$ cat src/rtl/demux_pkg.sv
// Shared constants, types and helpers for the registered 1-to-4 nibble demultiplexer.
package demux_pkg;

  localparam int LANES  = 4;
  localparam int SEL_W  = 2;
  localparam int LANE_W = 4;

  typedef logic [LANE_W-1:0] lane_t;

  function automatic logic [LANES-1:0] onehot4(input logic [SEL_W-1:0] sel);
    return 4'b0001 << sel;
  endfunction

endpackage

$ cat src/rtl/nibble_lane_reg.sv
// One output lane: a W-bit holding register with synchronous reset and write enable.
module nibble_lane_reg #(
  parameter int W = 4
) (
  input  logic         i_clk,
  input  logic         i_srst,
  input  logic         i_en,
  input  logic [W-1:0] i_d,
  output logic [W-1:0] o_q
);

  logic [W-1:0] r_q;

  always_ff @(posedge i_clk) begin
    if (i_srst) begin
      r_q <= '0;
    end else if (i_en) begin
      r_q <= i_d;
    end
  end

  assign o_q = r_q;

endmodule

$ cat src/rtl/four_bit_1to4_demux_reg.sv
// Registered 1-to-4 nibble demux with explicit or round-robin lane selection,
// a written-lane mask and a one-cycle pulse whenever all four lanes are filled.
module four_bit_1to4_demux_reg
  import demux_pkg::*;
#(
  parameter int W = LANE_W
) (
  input  logic             CLOCK_50,
  input  logic             reset,
  input  logic [W-1:0]     d,
  input  logic             load,
  input  logic [SEL_W-1:0] sel,
  input  logic             auto_mode,
  input  logic             restart,
  output logic [4*W-1:0]   q,
  output logic [LANES-1:0] written,
  output logic [SEL_W-1:0] ptr,
  output logic             frame_done
);

  logic [SEL_W-1:0] r_ptr;
  logic [LANES-1:0] r_written;
  logic             r_frame_done;

  logic [SEL_W-1:0] w_target;
  logic             w_write;
  logic [LANES-1:0] w_nw;

  assign w_target = auto_mode ? r_ptr : sel;
  assign w_write  = load & ~restart;
  assign w_nw     = r_written | onehot4(w_target);

  // Lane data is only cleared by reset; restart keeps the last assembled word.
  for (genvar gi = 0; gi < LANES; gi++) begin : g_lane
    logic w_en;
    assign w_en = w_write & (w_target == SEL_W'(gi));

    nibble_lane_reg #(
      .W(W)
    ) u_lane (
      .i_clk (CLOCK_50),
      .i_srst(reset),
      .i_en  (w_en),
      .i_d   (d),
      .o_q   (q[W*gi +: W])
    );
  end

  always_ff @(posedge CLOCK_50) begin
    if (reset || restart) begin
      r_ptr        <= '0;
      r_written    <= '0;
      r_frame_done <= 1'b0;
    end else if (load) begin
      if (auto_mode) begin
        r_ptr <= r_ptr + 1'b1;
      end
      // A completed mask is consumed immediately so the next frame starts empty.
      if (w_nw == 4'b1111) begin
        r_written    <= '0;
        r_frame_done <= 1'b1;
      end else begin
        r_written    <= w_nw;
        r_frame_done <= 1'b0;
      end
    end else begin
      r_frame_done <= 1'b0;
    end
  end

  assign written    = r_written;
  assign ptr        = r_ptr;
  assign frame_done = r_frame_done;

endmodule

$ cat config.mk
export PLATFORM = asap7
export DESIGN_NAME = four_bit_1to4_demux_reg
export DESIGN_NICKNAME = d
export VERILOG_FILES = /design/src/rtl/demux_pkg.sv /design/src/rtl/nibble_lane_reg.sv /design/src/rtl/four_bit_1to4_demux_reg.sv
export SDC_FILE = /design/constraint.sdc
export NUM_CORES = 1
export LEC_CHECK = 0
export ABC_AREA = 1
export BUFFER_PORTS_ARGS = -buffer_cell BUFx2_ASAP7_75t_R
export CAP_MARGIN = 30
export CORE_MARGIN = 2
export CORE_UTILIZATION = 48
export CORNER = BC
export CTS_CLUSTER_DIAMETER = 20
export DETAILED_ROUTE_END_ITERATION = 8
export GPL_TIMING_DRIVEN = 0
export PLACE_DENSITY = 0.87
export SYNTH_ARGS = -nofsm -noshare
export SYNTH_HDL_FRONTEND = slang
export SYNTH_SLANG_ARGS = --single-unit
$ cat constraint.sdc
# times in ps, capacitances in fF
create_clock -name CLOCK_50 -period 160 [get_ports CLOCK_50]
set_input_delay 8 -clock CLOCK_50 [delete_from_list [all_inputs] [get_ports CLOCK_50]]
set_output_delay 8 -clock CLOCK_50 [all_outputs]
set_load 1 [all_outputs]
## Yosys cells after proc, flatten, opt, wreduce, memory -nomap -nowiden

Cells that the tools add are included.
W data, S select, Z words.

| cells by class | value |
|---|---|
| equal/unequal tests | 4 |
| bitwise operators | 8 |
| mux-type cells | 3 |
| add/subtract/negate cells | 1 |
| reduce and logical (&&, ||, !) cells | 4 |
| shift operators | 1 |

Operator list:

| cell | count |
|---|---|
| $and A1 B1 Y1 | 5 |
| $eq A2 B2 Y1 const B | 2 |
| $eq A4 B4 Y1 const B | 1 |
| $mux W4 | 1 |
| $or A4 B4 Y4 | 1 |
| $shl A1 B2 Y4 const A | 1 |
| $add A2 B1 Y2 const B | 1 |
| $eq A2 B1 Y1 const B | 1 |
| $logic_not A2 Y1 | 1 |
| $mux W2 | 1 |
| $not A1 Y1 | 2 |
| $reduce_and A2 Y1 | 1 |
| $reduce_or A2 Y1 | 1 |
| $logic_or A1 B1 Y1 | 1 |
| $mux W1 | 1 |

| word-level totals | value |
|---|---|
| output and inout port bits | 23 |
| register bits after elaboration | 23 |

## Longest topological paths before layout

Gate-level depths: netlist of run 1.

| logic depth | value |
|---|---|
| word-level depth | 5 |
| gate-level depth with buffers | 7 |

## By module

A second synthesis of run 1 with hierarchy kept.

| second synthesis, totals | value |
|---|---|
| cell total of the unflattened synthesis | 158 |
| area, all modules | 20.922 um2 |

By module, submodules not included:

| module | cells an instance | sequential area each (um2) | area an instance (um2) | instances |
|---|---|---|---|---|
| nibble_lane_reg | 23 | 1.166 | 3.324 | 4 |
| four_bit_1to4_demux_reg | 66 | 2.041 | 7.625 | 1 |

## Worst setup path before layout of run 1

OpenSTA, ideal clock, no wires.

| timing path | value |
|---|---|
| kind | register to register |
| start point | register r_ptr[0], in the netlist ptr[0] |
| end point | register g_lane[0].u_lane.r_q[0] |
| clock period less this slack | 153.7 ps |
| buffers on the path | 0 |
| setup slack | 6.3 ps |
| required time | 145.3 ps |
| arrival | 138.9 ps |
| cell stages (with the launch flop) | 7 |
| setup time | 14.7 ps |
| cells stage by stage | DFFHQNx1 > AND2x4 > NOR2x2 > NOR2x2 > NAND2x2 > OAI21x1 > AOI21x1 |

| between the ends | value |
|---|---|
| longest elaborated chain between the ends | 3 |

Ends and longest elaborated chain:

| what | line | text |
|---|---|---|
| from (decl) | four_bit_1to4_demux_reg.sv:21 | `logic [SEL_W-1:0] r_ptr;` |
| from (signal assigned) | four_bit_1to4_demux_reg.sv:56 | `r_ptr <= r_ptr + 1'b1;` |
| $mux W2 | four_bit_1to4_demux_reg.sv:29 | `assign w_target = auto_mode ? r_ptr : sel;` |
| $logic_not A2 Y1 | four_bit_1to4_demux_reg.sv:36 | `assign w_en = w_write & (w_target == SEL_W'(gi));` |
| $and A1 B1 Y1 | four_bit_1to4_demux_reg.sv:36 |  |
| to (signal assigned) | nibble_lane_reg.sv:18 | `r_q <= i_d;` |
| to (decl) | nibble_lane_reg.sv:12 | `logic [W-1:0] r_q;` |

No other way between the ends.
A chain may end at the register's enable or synchronous reset.

## Final worst setup path of run 1

| timing path | value |
|---|---|
| start point | register r_ptr[0], in the netlist ptr[0] |
| end point | register g_lane[0].u_lane.r_q[3] |

Same word-level chain as after synthesis.

==> flow_metrics.tcl, run 1 <==
set metrics [dict create \
    status "completed" \
    hold_depth 4 \
    slew_violations 0 \
    vias 1203 \
    area_growth_pct 29.2 \
    required_ps 187 \
    die_area_um2 101 \
    cts_tree "built" \
    cts_htree_levels 1 \
    power_density_mw_per_mm2 18700 \
    finalHoldViolCount 0 \
    ys_types 17 \
    initial_core_util_pct 51.9 \
    path_class "reg2reg" \
    drc 0 \
    pin_count 34 \
    syn-cell-area_um2 17.6 \
    synth_seq_cells 23 \
    placed_area_um2 21.2 \
    via_per_inst 5.44 \
    grt_overflow 0 \
    clk_pin_slew_ps 27 \
    grt_util_all_layers_pct 3.84 \
    coreArea_um2 34.0 \
    ant_nets 0 \
    hp-class "in2reg" \
    max_slew_margin_pct 78.0 \
    power_frac_seq_pct 54.5 \
    pre_cts_ws_ps -1.38 \
    endpoint "g_lane[0].u_lane.o_q[3]$_SDFFE_PP0P_" \
    root_buffer "BUFx2" \
    clk_path_buf_depth 2 \
    wl_um 310 \
    finalCriticalPeriod_ps 156 \
    netlist_instances 128 \
    ys_seq_area_share_pct 38.0 \
    gp_congestion 0.503 \
    multi_input_area_um2 9.65 \
    rrSetupSlack_ps 4 \
    r2r_cells 6 \
    grt_pass1_vias 1152 \
    tightest_slew_ps 70.3 \
    power_switching_mw 0.129 \
    crit_arrival_ps 182 \
    nFillCells 195 \
    worst_setup_path_end_kind "flip-flop" \
    power_switching_share_pct 30.2 \
    finalWorstSetupSlack_ps 4.49 \
    final_core_util_pct 67.1 \
    reg2reg_from "ptr[0]$_SDFFE_PP0P_" \
    min_period_over_period_pct 97.2 \
    cts_made_buffers 3 \
    n_antenna_cell 0 \
    finalSetupViolCount 0 \
    p_clk_share_pct 22.5 \
    drtIter0Drc 7 \
    fmax_ghz 6.43 \
    yosysWarnings 1 \
    synth_nets 139 \
    routedWlPerCell_um 1.40 \
    maxCapViolations 0 \
    ir_worst_vdd_v 0.00570 \
    startpoint "ptr[0]$_SDFFE_PP0P_" \
    setup_tns_ps 0 \
    totalPowerFinal_mw 0.426 \
    io_buffers 32 \
    rows 21 \
    p_leak_nw 13.0 \
    grt_start_max_net_pins 13 \
    synth.avg_cell_area_um2 0.138 \
    dp_hpwl_um 262 \
    die-height_um 10.1 \
    power_frac_comb_pct 23.0 \
    start_kind "flip-flop" \
    grt_pass1_wl_um 505 \
    worstSkewPairLatency_ps 34 \
    drive_above_1_share_pct 37.4 \
    clock_skew_ps 1.98 \
    fin_area_um2 22.8 \
    p_int_mw 0.297 \
    clock-sinks 23 \
    die_x_um 10.1 \
    crit_fanout 7 \
    fin_nets 191 \
    drtPass1Iterations 2 \
    timing.rr.end "g_lane[0].u_lane.o_q[3]$_SDFFE_PP0P_" \
    seq_area_um2 6.71 \
]
-- Yosys cell counts --
cell type | instances | area share (%)
AND2x2 | 2 | 0.99
AND2x4 | 1 | 0.83
AND3x1 | 1 | 0.50
AO21x1 | 1 | 0.50
AOI21x1 | 21 | 14
BUFx4 | 1 | 0.58
BUFx6f | 1 | 0.83
DFFHQNx1 | 23 | 38
INVx1 | 25 | 6.2
NAND2x1 | 7 | 3.5
NAND2x2 | 3 | 2.5
NAND3x1 | 1 | 0.91
NAND3x2 | 3 | 5.0
NOR2x1 | 4 | 2.0
NOR2x2 | 4 | 3.3
NOR3x1 | 3 | 2.7
OAI21x1 | 27 | 18
-- registers in the layout (all words and copies together) (netlist names) --
register	cells
ptr	2
written	4
g_lane.u_lane.o_q	16
frame_done	1
-- logic make-up after synthesis --
| group | synth area share [%] |
|---|---|
| and+or+nand+nor | 22.1 |
| buffers and inverters | 7.60 |
| AOI/OAI and AO/OA | 32.2 |
| DFF | 38.0 |
-- cell type report --
class	count	share of cell area, %
timing repair buffer	47	15.7
inverter	25	4.80
multi-input combinational	78	42.4
clock buffer	4	1.28
sequential	23	29.4
buffer	2	1.09
tap	42	5.37
-- placed cells by master (no fill, tap or decap) --
| master | Yosys | routed |
|---|---|---|
| BUFx2 | 0 | 41 |
| OAI21x1 | 27 | 27 |
| INVx1 | 25 | 25 |
| DFFHQNx1 | 23 | 23 |
| AOI21x1 | 21 | 21 |
| BUFx3 | 0 | 10 |
| NAND2x1 | 7 | 7 |
| NOR2x2 | 4 | 5 |
| NOR2x1 | 4 | 3 |
| NAND3x2 | 3 | 3 |
| NAND2x2 | 3 | 3 |
| NOR3x1 | 3 | 3 |
| AND2x2 | 2 | 2 |
| BUFx6f | 1 | 1 |
| AND2x4 | 1 | 1 |
| BUFx4 | 1 | 1 |
| AO21x1 | 1 | 1 |
| NAND3x1 | 1 | 1 |
| AND3x1 | 1 | 1 |
-- per-stage QoR --
step,hold slack [ps],instances
2_1_floorplan,10.7,128
5_1_grt,1.51,221
4_1_cts,1.79,213
3_5_place_dp,31.2,202
6_report,2.82,221
3_3_place_gp,31.2,202
-- worst max-delay path: stages, from the launching register on --
cell	delay, ps
DFFHQNx1	49
AND2x4	19
NOR2x2	19
NOR2x2	16
NAND2x2	15
BUFx3	19
AOI21x1	8
-- worst min-delay path by stage --
stage	startpoint	endpoint	slack, ps
floorplan	d[0]	g_lane[0].u_lane.o_q[0]$_SDFFE_PP0P_	11
global placement	d[0]	g_lane[3].u_lane.o_q[0]$_SDFFE_PP0P_	31
detailed placement	d[3]	g_lane[0].u_lane.o_q[3]$_SDFFE_PP0P_	31
CTS	load	ptr[0]$_SDFFE_PP0P_	2
global route	load	written[0]$_SDFFE_PP0P_	2
finish	load	written[0]$_SDFFE_PP0P_	3
-- power by group through the flow --
stage / clock [mW] / sequential, mW / combinational (mW)
after CTS: 0.0977 / 0.232 / 0.0938
final: 0.0959 / 0.232 / 0.0980
after global placement: 0 / 0.241 / 0.0882
after detailed placement: 0 / 0.241 / 0.0893
after global routing: 0.103 / 0.233 / 0.103
after floorplan: 0 / 0.240 / 0.0657
-- metal layers --
layer / routed length (µm) / up-vias / global-route usage [%]
M1: - / 512 / -
M2: 119 / 620 / 8.09
M3: 147 / 56 / 7.51
M4: 35 / 15 / 2.13
M5: 7 / 0 / 0.952
M6: 0 / 0 / 0
M7: 0 / - / 0
-- what timing repair did --
action	in CTS	in global routing
endpoints found under the hold margin	17	0
setup buffers	2	8
hold buffers	5	0
gates resized for setup	0	1
pin swaps	1	7
setup endpoints to repair	4	14
No activity file was read; power rests on OpenSTA's default activity.
==> run 2, diff against run 1 <==
--- a/config.mk
+++ b/config.mk
@@ -9,12 +9,12 @@
 export BUFFER_PORTS_ARGS = -buffer_cell BUFx2_ASAP7_75t_R
 export CAP_MARGIN = 30
 export CORE_MARGIN = 2
-export CORE_UTILIZATION = 48
+export CORE_UTILIZATION = 50
 export CORNER = BC
 export CTS_CLUSTER_DIAMETER = 20
 export DETAILED_ROUTE_END_ITERATION = 8
 export GPL_TIMING_DRIVEN = 0
-export PLACE_DENSITY = 0.87
+export PLACE_DENSITY = 0.86
 export SYNTH_ARGS = -nofsm -noshare
 export SYNTH_HDL_FRONTEND = slang
 export SYNTH_SLANG_ARGS = --single-unit
==> constraint.sdc (replaced) <==
# times in ps, capacitances in fF
create_clock -name CLOCK_50 -period 190 [get_ports CLOCK_50]
set_input_delay 9.5 -clock CLOCK_50 [delete_from_list [all_inputs] [get_ports CLOCK_50]]
set_output_delay 9.5 -clock CLOCK_50 [all_outputs]
set_load 1 [all_outputs]
==> flow_metrics.tcl, run 2 (synthesis gave the netlist of run 1 again) <==
set metrics [dict create \
    m2_usage_pct 8.63 \
    clock-sinks 23 \
    grt_pass1_vias 1148 \
    postCtsSetupRepairBufs 0 \
    ant_nets 0 \
    mostFrequentLayoutCell "BUFx2" \
    crit_fanout 8 \
    power_density_mw_per_mm2 17500 \
    min_period_over_period_pct 86.0 \
    root_buffer "BUFx2" \
    n_antenna_cell 0 \
    fin_nets 181 \
    crit_arrival_ps 190 \
    grt_use_m3_pct 7.70 \
    slowest_stage "DFFHQNx1" \
    io_buffers 32 \
    cts_tree "built" \
    worst_setup_path_end_kind "flip-flop" \
    routedWlPerCell_um 1.43 \
    path_class "reg2reg" \
    cts_hold_buf 5 \
    drive_above_1_share_pct 33.1 \
    crit_path_frequent_cell "NOR2x2" \
    drtPass1Iterations 4 \
    die_x_um 9.94 \
    grt_pass1_wl_um 527 \
    cts_resized 0 \
    p_leak_nw 12.0 \
    required_ps 216 \
    initial_core_util_pct 52.9 \
    drc 0 \
    wl_um 302 \
    busiest_layer "M2" \
    fmax_ghz 6.12 \
    die-height_um 9.94 \
    finalSetupViolCount 0 \
    clk_path_buf_depth 2 \
    dp_hpwl_um 266 \
    finalHoldViolCount 0 \
    grt_util_all_layers_pct 4.07 \
    holdWs_ps 1.56 \
    pin_count 34 \
    fin_area_um2 22.0 \
    final_core_util_pct 66.0 \
    max_slew_margin_pct 77.6 \
    final_cell_mix "BUFx2 (40), OAI21x1 (27), INVx1 (25)" \
    area_growth_pct 24.8 \
    die_area_um2 98.8 \
    gp_congestion 0.517 \
    cts_made_buffers 3 \
    status "completed" \
    cts_htree_levels 1 \
    maxCapViolations 0 \
    grt_start_max_net_pins 14 \
    grt_overflow 0 \
    grt_use_m4_pct 2.17 \
    via_per_inst 5.45 \
    worstSkewPairLatency_ps 36 \
    placed_area_um2 21.2 \
    clk_pin_slew_ps 30 \
    drtIter0Drc 30 \
    crit_path_max_incr_delay_ps 48 \
    ir_worst_vdd_v 0.0105 \
    vias 1151 \
    finalCriticalPeriod_ps 163 \
    coreArea_um2 33.4 \
    start_kind "flip-flop" \
    setup_tns_ps 0 \
    slew_violations 0 \
    rows 21 \
    hp-class "in2reg" \
    largest_reg_flops 16 \
    crit_chain "AND2x4 -> NOR2x2 -> NOR2x2 -> NAND2x2 -> OAI21x1 -> AOI21x1" \
    tightest_slew_ps 71.6 \
    clock_skew_ps 3.22 \
    rsz0062_at_grt "false" \
]
==> run 2: changes by cell type in the layout (fill, tap and decap cells not counted), sizes merged <==
cell	previous run	this run
BUF	53	43
==> run 2: final timing paths <==
path                                             start                                   end  slack, ps  cells past startpoint
setup reg to reg                   ptr[0]$_SDFFE_PP0P_  g_lane[0].u_lane.o_q[2]$_SDFFE_PP0P_         27                      6
setup / recovery                   ptr[0]$_SDFFE_PP0P_  g_lane[0].u_lane.o_q[2]$_SDFFE_PP0P_         27                      6
hold reg to reg   g_lane[0].u_lane.o_q[2]$_SDFFE_PP0P_  g_lane[0].u_lane.o_q[2]$_SDFFE_PP0P_         37                      1
hold / removal                                    load                   ptr[0]$_SDFFE_PP0P_          2                      3
==> run 2: through the flow <==
stage,total power [mW],std cells,setup slack (ps)
after CTS,0.389,211,25.8
final,0.386,211,26.5
after detailed placement,0.278,202,28.9
after floorplan,0.258,128,36.3
after global placement,0.277,202,30.5
after global routing,0.398,211,18.1
==> run 2: final cells by class <==
class                   count  area, µm²
well taps                  42       1.22
fillers                   196       11.4
repair buffers             37       2.70
flip-flops and latches     23       6.71
plain buffers               2      0.248
clock buffers               4      0.452
inverters                  25       1.09
multi-input cells          78       9.59
==> run 2: power by group <==
| part | switching [mW] | total (mW) | internal [mW] |
|---|---|---|---|
| clock | 0.0570 | 0.114 | 0.0573 |
| sequential | 0.00508 | 0.195 | 0.190 |
| combinational | 0.0491 | 0.0766 | 0.0275 |
| total | 0.111 | 0.386 | 0.275 |
==> run 2: routing by layer <==
layer	wire [µm]	part of all wire, %
M2	122	40
M7	0	0
M4	29	9.6
M6	0	0
M3	138	46
M5	12	4.0
==> run 2: worst max-delay path, delay by kind of cell (launching register included) <==
kind	cells	cell delay [ps]
AOI/OAI and AO/OA	2	22
and+or+nand+nor	4	80
DFF	1	48
==> run 3, diff against run 2 <==
--- a/config.mk
+++ b/config.mk
@@ -5,7 +5,6 @@
 export SDC_FILE = /design/constraint.sdc
 export NUM_CORES = 1
 export LEC_CHECK = 0
-export ABC_AREA = 1
 export BUFFER_PORTS_ARGS = -buffer_cell BUFx2_ASAP7_75t_R
 export CAP_MARGIN = 30
 export CORE_MARGIN = 2
==> flow_metrics.tcl, run 3 <==
set metrics [dict create \
    worstSkewPairLatency_ps 36 \
    crit_arrival_ps 186 \
    clock-sinks 23 \
    syn-cell-area_um2 19.0 \
    drtIter0Drc 17 \
    pin_count 34 \
    gp_congestion 0.519 \
    crit_chain "INVx3 -> OR3x1 -> BUFx3 -> AOI21x1 -> OA211x2" \
    finalSetupViolCount 0 \
    initial_core_util_pct 52.5 \
    maxCapViolations 0 \
    dr.max_layer_used "M5" \
    grt_overflow 0 \
    tightest_slew_ps 47.6 \
    hold_depth 3 \
    p_leak_nw 13.8 \
    grt_start_max_net_pins 13 \
    required_ps 218 \
    synth_ff_type "DFFHQNx1" \
    rrSetupSlack_ps 32 \
    start_kind "flip-flop" \
    multi_input_area_um2 10.2 \
    power_switching_mw 0.0906 \
    wl_m3_um 177 \
    m2Wirelength_um 137 \
    hold_path_end "written[1]$_SDFFE_PP0P_" \
    ys_top_cells_by_count "INVx1 (24), DFFHQNx1 (23), OA211x2 (16), AO211x2 (15)" \
    min_from "restart" \
    vias 1305 \
    drtPass1Iterations 3 \
    cp.buffers_inverters 2 \
    crit_fanout 6 \
    grt_pass1_wl_um 588 \
    root_buffer "BUFx2" \
    status "completed" \
    cts_tree "built" \
    placed_cells 208 \
    pre_cts_ws_ps 29.4 \
    timing.rr.end "g_lane[2].u_lane.o_q[0]$_SDFFE_PP0P_" \
    seq_area_um2 6.71 \
    clock_skew_ps 2.96 \
    yosysWarnings 1 \
    cts_made_buffers 3 \
    coreArea_um2 36.2 \
    setup_tns_ps 0 \
    die_x_um 10.2 \
    largest_reg_flops 16 \
    via_per_inst 5.99 \
    ir_worst_vdd_v 0.00391 \
    die_area_um2 103 \
    nFillCells 185 \
    ant_nets 0 \
    finalWorstSetupSlack_ps 32.1 \
    io_buffers 33 \
    drc 0 \
    worst_setup_path_end_kind "flip-flop" \
    ys_types 24 \
    finalCriticalPeriod_ps 158 \
    area_growth_pct 23.2 \
    p_clk_share_pct 24.5 \
    drive_above_1_share_pct 52.9 \
    fin_nets 186 \
    min_period_over_period_pct 83.1 \
    clk_pin_slew_ps 29 \
    synth.avg_cell_area_um2 0.145 \
    netlist_instances 131 \
    power_frac_comb_pct 18.6 \
    routedWlPerCell_um 1.65 \
    wl_m4_um 30 \
    postCtsSetupRepairBufs 0 \
    power_density_mw_per_mm2 14400 \
    grt_pass1_vias 1315 \
    rsz0062_at_grt "false" \
    path_class "reg2reg" \
    synth_nets 142 \
    slew_violations 0 \
    power_switching_share_pct 26.8 \
    ys_top_cells_by_area "DFFHQNx1 (35%), AO211x2 (18%), OA211x2 (9.8%), INVx1 (5.5%), AOI221x1 (4.3%)" \
    ys_seq_area_share_pct 35.2 \
    path_delay_family "flip-flops" \
    synth_top_cell_area_share_pct 35.2 \
    power_frac_seq_pct 57.0 \
    yosysMostFrequentCell "INVx1" \
    p_int_mw 0.248 \
    final_cell_count_no_fill 218 \
    wl_um 360 \
    clk_path_buf_depth 2 \
    dp_hpwl_um 307 \
    final_cell_mix "BUFx2 (45), INVx1 (24), DFFHQNx1 (23)" \
    grt_util_all_layers_pct 4.37 \
    synth_seq_cells 23 \
    crit_path_max_incr_delay_ps 59 \
    mostFrequentLayoutCell "BUFx2" \
    totalPowerFinal_mw 0.338 \
    n_antenna_cell 0 \
    slowest_stage "DFFHQNx1" \
    cts_htree_levels 1 \
    max_slew_margin_pct 85.1 \
    hp-class "in2reg" \
    fmax_ghz 6.33 \
    cts_resized 0 \
    synth_top_area_cell "DFFHQNx1" \
    async_flop_share_pct 0 \
    r2r_cells 5 \
    reg2reg_from "ptr[0]$_SDFFE_PP0P_" \
    die-height_um 10.2 \
    rows 22 \
    finalHoldViolCount 0 \
]
## run 3: changes by cell type in the layout (fill, tap and decap cells not counted), moves of 4 or more
cell	previous run	this run
AOI221x1	0	4
NOR2x2	4	0
OA211x2	0	16
BUFx2	40	45
AND3x1	1	5
OAI21x1	27	0
OR3x1	0	7
AO211x2	0	15
AOI21x1	21	3
AO21x1	1	7
## run 3: power groups by stage
stage	logic, mW	clock network (mW)	registers, mW
after global routing	0.0657	0.0882	0.193
after CTS	0.0634	0.0838	0.193
after global placement	0.0594	0	0.200
after detailed placement	0.0605	0	0.200
after floorplan	0.0415	0	0.199
final	0.0627	0.0828	0.193
## run 3: layout make-up
type,instances,share of cell area [%]
Sequential cell,23,28.6
Buffer,7,3.73
Timing Repair Buffer,39,12.1
Clock buffer,4,1.24
Multi-Input combinational cell,73,43.3
Inverter,28,5.53
Tap cell,44,5.47
## run 3: cell families after synthesis
family | Yosys count | share of synthesized area, %
compound gates | 46 | 38.7
xor+xnor | 1 | 0.842
buf+inv | 35 | 11.4
flops | 23 | 35.2
simple gates | 26 | 13.9
## run 3: through the flow
step                      utilization (%)  hold WS [ps]  instance area (µm²)
after detailed placement             62.7          34.2                 22.7
after global routing                 64.7         0.331                 23.5
after global placement               62.7          33.5                 22.7
final                                64.7         0.183                 23.5
after CTS                            64.7         0.358                 23.5
after floorplan                         -          16.8                 19.0
## run 3: how the worst max path moves through the flow
stage	from	cells past startpoint	slack [ps]	to
final	ptr[0]$_SDFFE_PP0P_	5	32	g_lane[2].u_lane.o_q[0]$_SDFFE_PP0P_
after global routing	ptr[0]$_SDFFE_PP0P_	5	27	g_lane[2].u_lane.o_q[2]$_SDFFE_PP0P_
after CTS	ptr[0]$_SDFFE_PP0P_	5	32	g_lane[2].u_lane.o_q[1]$_SDFFE_PP0P_
after detailed placement	ptr[0]$_SDFFE_PP0P_	4	29	g_lane[0].u_lane.o_q[0]$_SDFFE_PP0P_
after global placement	ptr[0]$_SDFFE_PP0P_	4	31	g_lane[0].u_lane.o_q[1]$_SDFFE_PP0P_
after floorplan	ptr[0]$_SDFFE_PP0P_	4	37	g_lane[0].u_lane.o_q[0]$_SDFFE_PP0P_
## run 3: routing by layer
layer | global-route usage (%) | up-vias
M1 | - | 547
M5 | 1.73 | 0
M3 | 9.19 | 50
M2 | 8.42 | 695
M7 | 0 | -
M4 | 1.84 | 13
M6 | 0 | 0
## run 3: what timing repair did
| item | 4_1_cts | 5_1_grt |
|---|---|---|
| endpoints found under the hold margin | 11 | 0 |
| hold buffers | 6 | 0 |
| setup endpoints to repair | 0 | 0 |
## run 3: worst reg2reg max path: stages, from the launching register on
cell and delay, ps:
DFFHQNx1 59, INVx3 14, OR3x1 22, BUFx3 18
AOI21x1 15, OA211x2 23
